## src/rtl/mk1kbd_pkg.sv

```systemverilog
// MEGA65 MK-I keyboard responder: shared constants and FSM state type.
// Imported by mk1kbd_edge_sync and mk1kbd_responder.
package mk1kbd_pkg;

  localparam int MK1_FRAME_BITS = 128;
  localparam int MK1_LED_BITS   = 96;
  localparam int MK1_KEY_BITS   = 80;

  localparam int MK1_LED1_OFS = 0;
  localparam int MK1_LED2_OFS = 24;
  localparam int MK1_LED3_OFS = 48;
  localparam int MK1_LED4_OFS = 72;

  typedef enum logic [1:0] {
    HUNT,
    ARMED,
    SHIFT
  } mk1_state_e;

endpackage

```

## src/rtl/mk1kbd_edge_sync.sv

```systemverilog
// Synchroniser for the master link clock and data,
// with registered rise/fall strobes aligned to the data sample.
module mk1kbd_edge_sync #(
  parameter int STAGES = 2
) (
  input  logic clk,
  input  logic reset_n,
  input  logic ck_i,
  input  logic do_i,
  output logic ck_o,
  output logic do_o,
  output logic rise_o,
  output logic fall_o
);

  logic [STAGES-1:0] ck_sq;
  logic [STAGES-1:0] do_sq;
  logic              ck_prev_q;
  logic              rise_q;
  logic              fall_q;
  logic              do_q;

  // Idle link clock is high, so reset the chain high to avoid a false rise.
  always_ff @(posedge clk or negedge reset_n) begin
    if (!reset_n) begin
      ck_sq     <= '1;
      do_sq     <= '0;
      ck_prev_q <= 1'b1;
      rise_q    <= 1'b0;
      fall_q    <= 1'b0;
      do_q      <= 1'b0;
    end else begin
      ck_sq     <= {ck_sq[STAGES-2:0], ck_i};
      do_sq     <= {do_sq[STAGES-2:0], do_i};
      ck_prev_q <= ck_sq[STAGES-1];
      rise_q    <= ck_sq[STAGES-1] & ~ck_prev_q;
      fall_q    <= ~ck_sq[STAGES-1] & ck_prev_q;
      do_q      <= do_sq[STAGES-1];
    end
  end

  assign ck_o   = ck_sq[STAGES-1];
  assign do_o   = do_q;
  assign rise_o = rise_q;
  assign fall_o = fall_q;

endmodule

```

## src/rtl/mk1kbd_responder.sv

```systemverilog
// Keyboard-side responder for the MEGA65 MK-I serial link.
// Optional frame statistics: define MK1KBD_FRAME_STATS_EN.
module mk1kbd_responder
  import mk1kbd_pkg::*;
#(
  parameter int SYNC_CYCLES = 64,
  parameter int CDC_STAGES  = 2
) (
  input  logic                    clk,
  input  logic                    reset_n,
  input  logic                    kb_ck,
  input  logic                    kb_do,
  output logic                    kb_di,
  input  logic [0:MK1_KEY_BITS-1] key_matrix,
  output logic [0:23]             led1_rgb,
  output logic [0:23]             led2_rgb,
  output logic [0:23]             led3_rgb,
  output logic [0:23]             led4_rgb,
  output logic                    frame_done,
  output logic [15:0]             frame_count,
  output logic [7:0]              short_frames
);

  localparam int GW = $clog2(SYNC_CYCLES + 1);
  localparam logic [GW-1:0] GAP_MAX = GW'(SYNC_CYCLES);
  localparam logic [6:0] LAST   = 7'(MK1_FRAME_BITS - 1);
  localparam logic [6:0] KEYS_N = 7'(MK1_KEY_BITS);
  localparam logic [6:0] LEDS_N = 7'(MK1_LED_BITS);

  logic ck_s, do_s, rise, fall;

  mk1kbd_edge_sync #(
    .STAGES (CDC_STAGES)
  ) u_sync (
    .clk     (clk),
    .reset_n (reset_n),
    .ck_i    (kb_ck),
    .do_i    (kb_do),
    .ck_o    (ck_s),
    .do_o    (do_s),
    .rise_o  (rise),
    .fall_o  (fall)
  );

  mk1_state_e                state_q, state_d;
  logic [GW-1:0]             gap_q, gap_d;
  logic [6:0]                idx_q, idx_n;
  logic [0:MK1_LED_BITS-1]   shadow_q;
  logic [0:MK1_LED_BITS-1]   leds_q;
  logic [0:MK1_KEY_BITS-1]   snap_q;
  logic                      kb_di_q;
  logic                      done_q;
  logic                      gap_hit;
  logic                      arm, done, cap, adv;
  logic                      nxt_bit;

  assign gap_hit = (gap_q == GAP_MAX);
  assign idx_n   = idx_q + 7'd1;
  assign nxt_bit = (idx_n < KEYS_N) ? ~snap_q[idx_n] : 1'b1;

  // Gap counter: saturating run length of synchronised clock-high.
  always_comb begin
    gap_d = gap_q;
    if (!ck_s)
      gap_d = '0;
    else if (!gap_hit)
      gap_d = gap_q + 1'b1;
  end

  // Next-state and frame control strobes.
  always_comb begin
    state_d = state_q;
    arm     = 1'b0;
    done    = 1'b0;
    unique case (state_q)
      HUNT: begin
        if (gap_hit) begin
          state_d = ARMED;
          arm     = 1'b1;
        end
      end
      ARMED: begin
        if (rise)
          state_d = SHIFT;
      end
      SHIFT: begin
        if (gap_hit) begin
          state_d = ARMED;
          arm     = 1'b1;
        end else if (fall && idx_q == LAST) begin
          state_d = HUNT;
          done    = 1'b1;
        end
      end
      default: state_d = HUNT;
    endcase
    cap = rise && (state_q != HUNT) && !arm;
    adv = fall && (state_q == SHIFT) && !gap_hit && (idx_q != LAST);
  end

  // FSM state register.
  always_ff @(posedge clk or negedge reset_n) begin
    if (!reset_n)
      state_q <= HUNT;
    else
      state_q <= state_d;
  end

  // Snapshot, shift datapath, outbound bit and LED frame latch.
  always_ff @(posedge clk or negedge reset_n) begin
    if (!reset_n) begin
      gap_q    <= '0;
      idx_q    <= '0;
      shadow_q <= '0;
      leds_q   <= '0;
      snap_q   <= '0;
      kb_di_q  <= 1'b1;
      done_q   <= 1'b0;
    end else begin
      gap_q  <= gap_d;
      done_q <= done;
      if (arm) begin
        snap_q   <= key_matrix;
        idx_q    <= '0;
        kb_di_q  <= ~key_matrix[0];
        shadow_q <= '0;
      end else begin
        if (cap && idx_q < LEDS_N)
          shadow_q[idx_q] <= do_s;
        if (adv) begin
          idx_q   <= idx_n;
          kb_di_q <= nxt_bit;
        end
        if (done) begin
          leds_q  <= shadow_q;
          kb_di_q <= 1'b1;
        end
      end
    end
  end

  assign kb_di      = kb_di_q;
  assign frame_done = done_q;
  assign led1_rgb   = leds_q[MK1_LED1_OFS +: 24];
  assign led2_rgb   = leds_q[MK1_LED2_OFS +: 24];
  assign led3_rgb   = leds_q[MK1_LED3_OFS +: 24];
  assign led4_rgb   = leds_q[MK1_LED4_OFS +: 24];

`ifdef MK1KBD_FRAME_STATS_EN
  logic [15:0] fcnt_q;
  logic [7:0]  scnt_q;
  logic        abort;

  assign abort = (state_q == SHIFT) && gap_hit;

  // Accepted frames wrap; aborted frames saturate.
  always_ff @(posedge clk or negedge reset_n) begin
    if (!reset_n) begin
      fcnt_q <= '0;
      scnt_q <= '0;
    end else begin
      if (done)
        fcnt_q <= fcnt_q + 16'd1;
      if (abort && scnt_q != 8'hFF)
        scnt_q <= scnt_q + 8'd1;
    end
  end

  assign frame_count  = fcnt_q;
  assign short_frames = scnt_q;
`else
  assign frame_count  = '0;
  assign short_frames = '0;
`endif

endmodule

```

## config.mk

```make
export PLATFORM = ihp-sg13g2
export DESIGN_NAME = mk1kbd_responder
export DESIGN_NICKNAME = d
export VERILOG_FILES = /design/src/rtl/mk1kbd_pkg.sv /design/src/rtl/mk1kbd_edge_sync.sv /design/src/rtl/mk1kbd_responder.sv
export SDC_FILE = /design/constraint.sdc
export NUM_CORES = 1
export LEC_CHECK = 0
export ABC_AREA = 0
export CAP_MARGIN = 15
export CORE_MARGIN = 18
export CORE_UTILIZATION = 45
export CTS_BUF_LIST = sg13g2_buf_4
export DETAILED_ROUTE_END_ITERATION = 6
export DONT_BUFFER_PORTS = 1
export HOLD_SLACK_MARGIN = 0.06
export PLACE_DENSITY = 0.67
export SLEW_MARGIN = 5
export SYNTH_ARGS = -nofsm -noshare
export SYNTH_HDL_FRONTEND = slang
export SYNTH_SLANG_ARGS = --single-unit
```

## constraint.sdc

```tcl
create_clock -name clk -period 3.4 [get_ports clk]
set_input_delay 0.17 -clock clk [delete_from_list [all_inputs] [get_ports clk]]
set_output_delay 0.17 -clock clk [all_outputs]
set_load 0.005 [all_outputs]
```

==> impl_metrics.csv, run 1 <==
group,metric,value,unit
logic_synthesis,synth_top_flop_cell,"dfrbpq_1",
routing,wl_metal2,24400,microns
finish,synthToLayoutAreaGrowth,9.38,%
grt,grtUsagemetal2,20.5,%
timing,worstMarginPinSlew,0.677,ns
logic_synthesis,syn_inst,1115,
clock_tree,clk_latency,0.41,ns
timing,maxSlewViolCount,0,
run_status,violations,"hold timing",
grt,grt_max_degree,282,
grt,grt_pass1_wl,71400,microns
power_and_ir_drop,vdd_ir_drop_max,3.27,mV
placement,dp_cells,1121,
timing,timing.setup.tns,0,ns
run_status,status,"finished, violations left",
logic_synthesis,ys_seq_elements,298,
power_and_ir_drop,power_density,242,mW/mm^2
floorplanning,tap_cells,0,
routing,drt-wirelength-per-cell,36.2,microns
routing,vias,8821,
setup_path,path_class,"flop to flop",
placement,finalWeightedCongestion,0.544,
grt,grt_pass1_vias,9372,
setup_path,startpoint_type,"flop",
clock_tree,cts-root-buf,"buf_4",
floorplanning,io_pins,206,
finish,multi_input_area,0.00843,sq mm
clock_tree,cts_sinks,298,
finish,instances_no_fill,1314,
logic_synthesis,synth_area_per_cell,21.8,sq um
setup_path,critical_path_required,3.68,ns
clock_tree,cts_inserted_buffers,61,
routing,first_pass_iters,5,
timing,period_share,59.2,%
timing,setup_ws,1.39,ns
clock_tree,clk_pin_slew,0.05,ns
routing,dr_wl_metal4,1050,microns
clock_tree,h-tree-depth,3,
routing,finalWirelength,47500,microns
finish,final_core_util,49.7,%
routing,ant_nets,0,
routing,route.metal3.wl,22100,microns
placement,dpl_worst_slack,1.41,ns
floorplanning,core_area,0.0535,sq mm
grt,gr-total-overflow,0,
grt,busiest_layer,"Metal2",
grt,grt_use_metal4,0.0718,%
logic_synthesis,yosysWarnings,1,
worst_hold_path,hp-class,"input port to asynchronous set/reset pin",
finish,drive_gt1_share,8.75,%
grt,use_metal3,14.1,%
finish,layout_common_cells,"298 x dfrbpq_1, 185 x mux2_1, 115 x o21ai_1",
power_and_ir_drop,p_sw,896,uW
power_and_ir_drop,switching_share,13.9,%
power_and_ir_drop,p_int,5530,uW
timing,setup_viol,0,
grt,grt_util_all_layers,8.50,%
timing,rsz0062_at_grt,"no",
routing,drc,0,
grt,antenna_found_initial,0,
setup_path,crit_fanout,8,
timing,timing.hold.ws,-0.0687,ns
timing,fin_crit,2.01,ns
job,maxCapViolCount,0,
power_and_ir_drop,p_comb_share,1.4,%
finish,fin_nets,1356,
setup_path,end_kind,"flop",
floorplanning,die_area,0.0720,sq mm
timing,drv_fanout,0,
logic_synthesis,synth_cell_types,35,
clock_tree,clock_path_buffers,3,
placement,io_buffers,0,
floorplanning,fp.dieW,268,microns
timing,maxSlewHeadroom,73.0,%
power_and_ir_drop,leakagePower,1.83,uW
finish,final_common_cell,"dfrbpq_1",
finish,seq_area,0.0146,sq mm
timing,fmaxAchievable,497,MHz
setup_path,cp.arrival,2.29,ns
floorplanning,rows,61,
timing,finClkSkew,0.0153,ns
placement,place_hpwl,33300,microns
clock_tree,cts_tree,"built",
finish,antennaDiodeCount,0,
timing,hold_violations,31,
power_and_ir_drop,seqPwrFrac,73.6,%
finish,nFillCells,2905,
logic_synthesis,ys_seq_area_share,60.1,%
power_and_ir_drop,clockPowerShare,25.0,%
floorplanning,die_h,268,microns
routing,drt_iter0_markers,442,
floorplanning,initial_utilization,45.5,%
logic_synthesis,synth_area,0.0243,sq mm
routing,viasPerCell,6.71,
through the flow:
stage	hold slack (ns)	instance area (sq um)	total power (uW)
after detailed placement	0.187	24000	4810
after CTS	0.0634	26500	6430
final	-0.0687	26600	6420
after floorplan	0.184	24500	4810
after global routing	0.0946	26600	6580
after global placement	0.187	24000	4810
layer usage:
layer	vias up	share of wire, %
Metal2	4148	51
Metal5	-	0.0084
Metal4	2	2.2
Metal3	141	46
Metal1	4530	-
worst max-delay path, stage by stage (launching register included):
cell      delay, ns
dfrbpq_1       0.27
nand3_1        0.28
nor4_2         0.55
buf_1          0.31
buf_1          0.26
mux2_1         0.21
final timing paths:
path	from	to	cells after the start	slack, ns
max	idx_q[0]	leds_q[53]	5	1.39
min	reset_n	snap_q[32]	0	-0.07
max reg2reg	idx_q[0]	leds_q[53]	5	1.39
min reg2reg	u_sync.do_sq[0]	u_sync.do_sq[1]	0	0.20
max in group asynchronous	reset_n	snap_q[34]	3	2.71
min in group clk	kb_do	u_sync.do_sq[0]	1	0.17
state kept, by name, indices dropped and copies added (netlist names):
register / count
u_sync.do_sq: 2
idx_q: 7
snap_q: 80
u_sync.fall_o: 1
u_sync.ck_prev_q: 1
kb_di: 1
frame_done: 1
shadow_q: 96
leds_q: 96
u_sync.ck_sq: 2
state_q: 2
u_sync.rise_o: 1
u_sync.do_o: 1
gap_q: 7
area by class of cell:
| class | count | area share (%) |
|---|---|---|
| flip-flops and latches | 298 | 54.9 |
| inverters | 9 | 0.191 |
| repair buffers | 188 | 8.03 |
| multi-input cells | 690 | 31.7 |
| tie cells | 24 | 0.655 |
| clock buffers | 65 | 3.55 |
| clock inverters | 40 | 0.928 |
cells by family after synthesis:
logic type,after synthesis,synth area share [%]
muxes,196,15.5
DFF,298,60.1
and+or+nand+nor,245,9.31
AOI/OAI and AO/OA,235,9.02
other,1,0.0299
xor gates and xnor gates,14,0.836
buffers and inverters,126,5.20
Yosys cell counts, types with 6 or more instances:
master	instances	area (sq um)
o21ai_1	115	1040
nand2_2	12	131
xnor2_1	6	87.1
nor2_1	29	210
buf_4	9	131
buf_1	48	348
buf_2	47	426
buf_8	13	307
and2_1	14	127
nand3_1	104	943
nand2b_1	10	90.7
nor2_2	13	142
mux2_1	185	3360
nand2_1	30	218
nor2b_1	10	90.7
dfrbpq_1	298	14600
mux4_1	11	419
a21oi_1	105	953
nor3_1	6	54.4
xor2_1	8	116
inv_1	8	43.5
a221oi_1	7	102
power by group through the flow:
stage	clock (uW)	sequential, uW	combinational [uW]
floorplan	0	4790	21.1
global placement	0	4790	20.0
detailed placement	0	4790	20.2
CTS	1620	4720	84.7
global route	1760	4720	96.8
finish	1610	4720	90.0
timing repair:
action / 4_1_cts / 5_1_grt
hold buffers: 83 / 2
setup buffers: 0 / 0
endpoints found under the hold margin: 100 / 6
resized for setup: 0 / 0
No activity file was read; power rests on OpenSTA's default activity.
==> run 2, diff against run 1 <==
Clock period 3.4 ns to 1.9 ns, I/O delays scaled along.
==> run 2 against run 1 <==
Effect of this change:
- the flow finishes with violations (hold timing, fanout limit)
- fmax is 20% higher
- final cell count is 0.68% higher
- worst hold slack worse by 0.062 ns
- setup slack got worse by 1.2 ns
- critical path type unchanged
- clock skew about the same
- register-to-register slack lost 1.2 ns
- power rose by 79%
- die area unchanged
==> impl_metrics.csv, run 2 (same netlist as run 1, synthesis figures left out) <==
group,metric,value,unit
setup_path,reg2reg_from,"gap_q[0]",
routing,ant_nets,0,
finish,synthToLayoutAreaGrowth,10.2,%
setup_path,r2r-end,"snap_q[77]",
setup_path,path_class,"flop to flop",
setup_path,worst-path-buf-inv,2,
grt,gr-total-overflow,0,
timing,worstMarginPinSlew,0.477,ns
floorplanning,tap_cells,0,
finish,multi_input_area,0.00843,sq mm
setup_path,reg2regPathDepth,6,
setup_path,end_kind,"flop",
routing,viasPerCell,6.76,
grt,antenna_found_initial,0,
routing,drt-wirelength-per-cell,36.5,microns
finish,seq_area,0.0146,sq mm
clock_tree,cts_inserted_buffers,61,
grt,grt_pass1_wl,72700,microns
clock_tree,h-tree-depth,3,
routing,dr_wl_metal4,1290,microns
finish,fin_nets,1365,
power_and_ir_drop,vdd_ir_drop_max,8.62,mV
clock_tree,cts_sinks,298,
finish,final_common_cell,"dfrbpq_1",
setup_path,crit_fanout,8,
timing,period_share,88.6,%
clock_tree,cts-root-buf,"buf_4",
timing,timing.hold.ws,-0.131,ns
floorplanning,core_area,0.0535,sq mm
clock_tree,clock_path_buffers,3,
timing,maxSlewHeadroom,81.0,%
floorplanning,fp.dieW,268,microns
power_and_ir_drop,finalPower,11500,uW
timing,setup_viol,0,
timing,fmaxAchievable,594,MHz
routing,vias,8945,
setup_path,r2r_slack,0.22,ns
run_status,status,"finished, violations left",
setup_path,critical_path_required,2.18,ns
timing,maxSlewViolCount,0,
job,maxCapViolCount,0,
floorplanning,die_area,0.0720,sq mm
timing,drv_fanout,1,
timing,finClkSkew,0.0149,ns
routing,drt_iter0_markers,518,
power_and_ir_drop,leakagePower,1.83,uW
finish,drive_gt1_share,10.8,%
placement,io_buffers,0,
power_and_ir_drop,power_density,430,mW/mm^2
setup_path,cp.arrival,1.97,ns
routing,first_pass_iters,4,
timing,hold_violations,142,
grt,grt_max_degree,299,
floorplanning,initial_utilization,45.5,%
routing,drc,0,
worst_hold_path,hp-class,"input port to asynchronous set/reset pin",
placement,place_hpwl,33800,microns
routing,wl_metal2,24600,microns
run_status,violations,"hold timing, fanout limit",
setup_path,path_cells,"nor4_2 > nand3_1 > nor2_2 > buf_1 > buf_1 > mux2_1",
clock_tree,cts_tree,"built",
timing,rsz0062_at_grt,"no",
setup_path,startpoint_type,"flop",
routing,route.metal3.wl,22300,microns
floorplanning,rows,61,
timing,timing.setup.tns,0,ns
clock_tree,clk_latency,0.41,ns
grt,grt_util_all_layers,8.66,%
clock_tree,postCtsSetupBuffers,0,
finish,layout_common_cells,"298 x dfrbpq_1, 185 x mux2_1, 115 x o21ai_1",
placement,finalWeightedCongestion,0.537,
clock_tree,clk_pin_slew,0.05,ns
finish,nFillCells,2874,
placement,dp_cells,1132,
setup_path,slowest_stage,"nor2_2",
setup_path,path_delay_family,"simple AND/OR/NAND/NOR gates",
floorplanning,die_h,268,microns
timing,fin_crit,1.68,ns
routing,finalWirelength,48300,microns
setup_path,crit_top_cell,"buf_1",
finish,instances_no_fill,1323,
finish,antennaDiodeCount,0,
grt,grt_pass1_vias,9531,
setup_path,slowest_delay,0.30,ns
finish,reg_top3,"leds_q x96, shadow_q x96, snap_q x80",
floorplanning,io_pins,206,
==> run 2: changes by cell type in the layout (fill, tap and decap cells not counted), sizes merged <==
cell / delta
buf: +9
==> run 2: worst register-to-register path, stage delays in order, from the launching register on <==
cell      delay, ns
dfrbpq_1       0.22
nor4_2         0.15
nand3_1        0.23
nor2_2         0.30
buf_1          0.21
buf_1          0.24
mux2_1         0.22
==> run 2: worst max-delay path by stage <==
stage / depth (start not counted) / startpoint / slack, ns / end
after floorplan: 9 / idx_q[1] / 0.70 / kb_di
after global routing: 7 / gap_q[0] / 0.05 / shadow_q[18]
after CTS: 8 / idx_q[1] / 0.21 / kb_di
final: 6 / gap_q[0] / 0.22 / snap_q[77]
after detailed placement: 8 / idx_q[1] / 0.22 / kb_di
after global placement: 8 / idx_q[1] / 0.27 / kb_di
==> run 2: per-layer routing <==
layer | up-vias | share of wire [%] | global-route usage [%]
Metal1 | 4539 | - | -
Metal2 | 4224 | 51 | 21.0
Metal3 | 180 | 46 | 14.1
Metal4 | 2 | 2.7 | 0.281
Metal5 | - | 0.0083 | 0
==> run 2: area by class of cell <==
| type | count | share of cell area [%] |
|---|---|---|
| clock buffers | 65 | 3.52 |
| clock inverters | 40 | 0.969 |
| inverters | 9 | 0.190 |
| multi-input cells | 690 | 31.5 |
| flip-flops and latches | 298 | 54.5 |
| tie cells | 24 | 0.650 |
| repair buffers | 197 | 8.68 |
==> run 2: repair_timing <==
action	CTS	global route
gates resized for setup	0	0
hold buffers	82	4
hold endpoints to repair	182	47
==> run 2: power breakdown <==
group	switching (uW)	internal (uW)	total, uW
Sequential	7.35	8440	8450
Combinational	61.4	109	170
Clock	1560	1340	2900
==> run 2: stage by stage <==
| step | hold WS [ns] | cell area (sq um) | worst slack [ns] | utilization (%) |
|---|---|---|---|---|
| after floorplan | 0.127 | 24500 | 0.697 | - |
| after global placement | 0.128 | 24100 | 0.267 | 45.2 |
| after detailed placement | 0.128 | 24100 | 0.225 | 45.2 |
| after CTS | -0.110 | 26700 | 0.205 | 49.9 |
| after global routing | 0.115 | 26800 | 0.0499 | 50.1 |
| final | -0.131 | 26800 | 0.217 | 50.1 |
==> run 3, diff against run 2 <==
Settings changed: ABC_AREA 0 to 1, CTS_CLUSTER_DIAMETER set to 50, PLACE_DENSITY 0.67 to 0.68, SLEW_MARGIN 5 to not set.
==> run 3 against run 2 <==
Effect of this change:
- the run ends with hold timing unresolved
- count of clock-buffer cells in the layout decreased by 8
- clock power decreased by 7.6%
- first-iteration DRC count decreased by 1.4%
- non-clock buffer count decreased by 7
- largest power group unchanged
- critical path type unchanged
- global-route usage decreased by 0.49 points
- via count decreased by 0.50%
- area after synthesis decreased by 1.5%
- wire length decreased by 5.9%
- highest routed layer unchanged
- design area decreased by 1.8%
==> impl_metrics.csv, run 3 <==
group,metric,value,unit
run_status,status,"finished, violations left",
run_status,violations,"hold timing",
floorplanning,rows,60,
finish,layout_common_cells,"298 x dfrbpq_1, 217 x nand2_1, 169 x mux2_1",
grt,antenna_found_initial,0,
placement,finalWeightedCongestion,0.534,
floorplanning,fp.dieW,267,microns
routing,drt_iter0_markers,511,
timing,drv_fanout,0,
logic_synthesis,ys_seq_elements,298,
routing,first_pass_iters,4,
routing,vias,8900,
timing,rsz0062_at_grt,"no",
clock_tree,clock_path_buffers,3,
clock_tree,cts_inserted_buffers,53,
power_and_ir_drop,power_density,428,mW/mm^2
placement,place_hpwl,32100,microns
routing,finalWirelength,45400,microns
power_and_ir_drop,finalPower,11300,uW
clock_tree,cts_tree,"built",
logic_synthesis,yosysWarnings,1,
finish,reg_top3,"leds_q x96, shadow_q x96, snap_q x80",
timing,hold_violations,46,
timing,fin_crit,1.66,ns
logic_synthesis,synth_area_per_cell,19.9,sq um
logic_synthesis,synthMostInstantiatedCell,"dfrbpq_1",
grt,gr-total-overflow,0,
floorplanning,core_area,0.0523,sq mm
routing,wl_metal2,24200,microns
timing,timing.hold.ws,-0.106,ns
finish,fin_nets,1467,
logic_synthesis,ys_seq_area_share,61.0,%
routing,viasPerCell,6.33,
clock_tree,postCtsSetupBuffers,0,
grt,grt_pass1_wl,68300,microns
routing,ant_nets,0,
logic_synthesis,synth_cell_types,27,
clock_tree,h-tree-depth,3,
floorplanning,tap_cells,0,
setup_path,path_class,"flop to flop",
power_and_ir_drop,vdd_ir_drop_max,7.45,mV
finish,final_common_cell,"dfrbpq_1",
floorplanning,initial_utilization,45.8,%
timing,worstMarginPinSlew,0.822,ns
grt,grt_pass1_vias,9332,
timing,maxSlewViolCount,0,
timing,setup_viol,0,
setup_path,startpoint_type,"flop",
logic_synthesis,synth_top_flop_cell,"dfrbpq_1",
setup_path,critical_path_required,2.18,ns
timing,fmaxAchievable,601,MHz
logic_synthesis,synth_top_area_share,61.0,%
floorplanning,die_area,0.0711,sq mm
timing,timing.setup.tns,0,ns
logic_synthesis,synth_area_leader_cell,"dfrbpq_1",
job,maxCapViolCount,0,
placement,io_buffers,0,
logic_synthesis,syn_inst,1206,
routing,drc,0,
finish,antennaDiodeCount,0,
setup_path,cp.arrival,1.94,ns
floorplanning,io_pins,206,
logic_synthesis,synthTopCellsByCount,"298 x dfrbpq_1, 217 x nand2_1, 169 x mux2_1",
setup_path,end_kind,"flop",
timing,finClkSkew,0.0265,ns
clock_tree,cts-root-buf,"buf_4",
routing,route.metal3.wl,20600,microns
clock_tree,clk_pin_slew,0.05,ns
logic_synthesis,ys_top_cells_by_area,"dfrbpq_1 61%, mux2_1 13%, nand2_1 6.6%, o21ai_1 4.6%, nand3_1 4.4%",
clock_tree,cts_sinks,298,
logic_synthesis,synth_area,0.0239,sq mm
worst_hold_path,hp-class,"input port to asynchronous set/reset pin",
routing,dr_wl_metal4,601,microns
grt,grt_max_degree,299,
floorplanning,die_h,267,microns
timing,period_share,87.6,%
finish,drive_gt1_share,7.68,%
finish,synthToLayoutAreaGrowth,9.82,%
timing,maxSlewHeadroom,67.2,%
grt,grt_util_all_layers,8.17,%
power_and_ir_drop,leakagePower,1.78,uW
routing,drt-wirelength-per-cell,32.3,microns
clock_tree,clk_latency,0.41,ns
setup_path,crit_fanout,8,
==> run 3: cell count changes in the layout (fill, tap and decap cells not counted), moves of 8 or more <==
cell      change
and2_1       -13
nand2b_1      -9
nor2_1       +36
nand2_1     +187
nand3_1      +13
a21oi_1      -78
xor2_1        -8
nor3_1        +9
mux4_1       -11
buf_2         -9
inv_1        +26
nand2_2      -10
mux2_1       -16
==> run 3: timing repair <==
action / 4_1_cts / 5_1_grt
hold buffers: 82 / 1
setup endpoints to repair: 0 / 0
gates resized for setup: 0 / 0
hold endpoints to repair: 83 / 1
==> run 3: final cells by class <==
type	instances	area, sq um
sequential	298	14600
fill	2796	26000
timing repair buffer	190	2210
clock inverter	22	185
clock buffer	57	827
multi-input combinational	760	7990
tie	24	174
inverter	56	314
==> run 3: worst max-delay path: stages, from the launching register on <==
cell      delay [ns]
dfrbpq_1        0.20
nor3_1          0.15
nor2b_1         0.15
inv_1           0.06
nor2_1          0.08
buf_2           0.15
buf_1           0.17
buf_1           0.14
buf_1           0.23
mux2_1          0.22
==> run 3: report_power, final <==
part / total [uW] / internal (uW) / switching (uW)
clock: 2680 / 1180 / 1500
combinational: 158 / 102 / 55.3
sequential: 8420 / 8420 / 3.41
==> run 3: per-stage QoR <==
stage               instance area, sq um  cells  setup WS, ns  util [%]
floorplan                          24100   1229         0.657         -
CTS                                26300   1406         0.221      50.3
global route                       26300   1407        0.0479      50.3
detailed placement                 23900   1245         0.232      45.8
global placement                   23900   1245         0.328      45.8
finish                             26300   1407         0.236      50.3
==> run 3: routing by layer <==
| metal | part of all wire, % | vias to the layer above | GRT usage, % |
|---|---|---|---|
| Metal1 | - | 4630 | - |
| Metal2 | 53 | 4143 | 19.8 |
| Metal3 | 45 | 125 | 13.4 |
| Metal4 | 1.3 | 2 | 0.0600 |
| Metal5 | 0.0088 | - | 0 |
==> run 3: cell families (layout without fill, tap and decap cells) <==
group                  Yosys count  count (layout)  synth area share, %
multiplexers                   169             169                 12.8
buffers and inverters          147             325                 5.64
XOR/XNOR                         2               2                0.121
flip-flops                     298             298                 61.0
AO/OA/AOI/OAI                  150             150                 5.71
other                            1              24               0.0303
AND/OR/NAND/NOR                439             439                 14.7
==> run 3: worst paths after layout <==
kind	cells past startpoint	end	start	slack [ns]
worst max-delay path	9	snap_q[22]	gap_q[4]	0.24
worst min-delay path	0	u_sync.do_sq[0]	reset_n	-0.11
worst max register to register	9	snap_q[22]	gap_q[4]	0.24
worst min register to register	0	u_sync.do_o	u_sync.do_sq[1]	0.19
max in group asynchronous	0	shadow_q[30]	reset_n	1.46
min in group clk	2	u_sync.ck_sq[0]	kb_ck	0.12
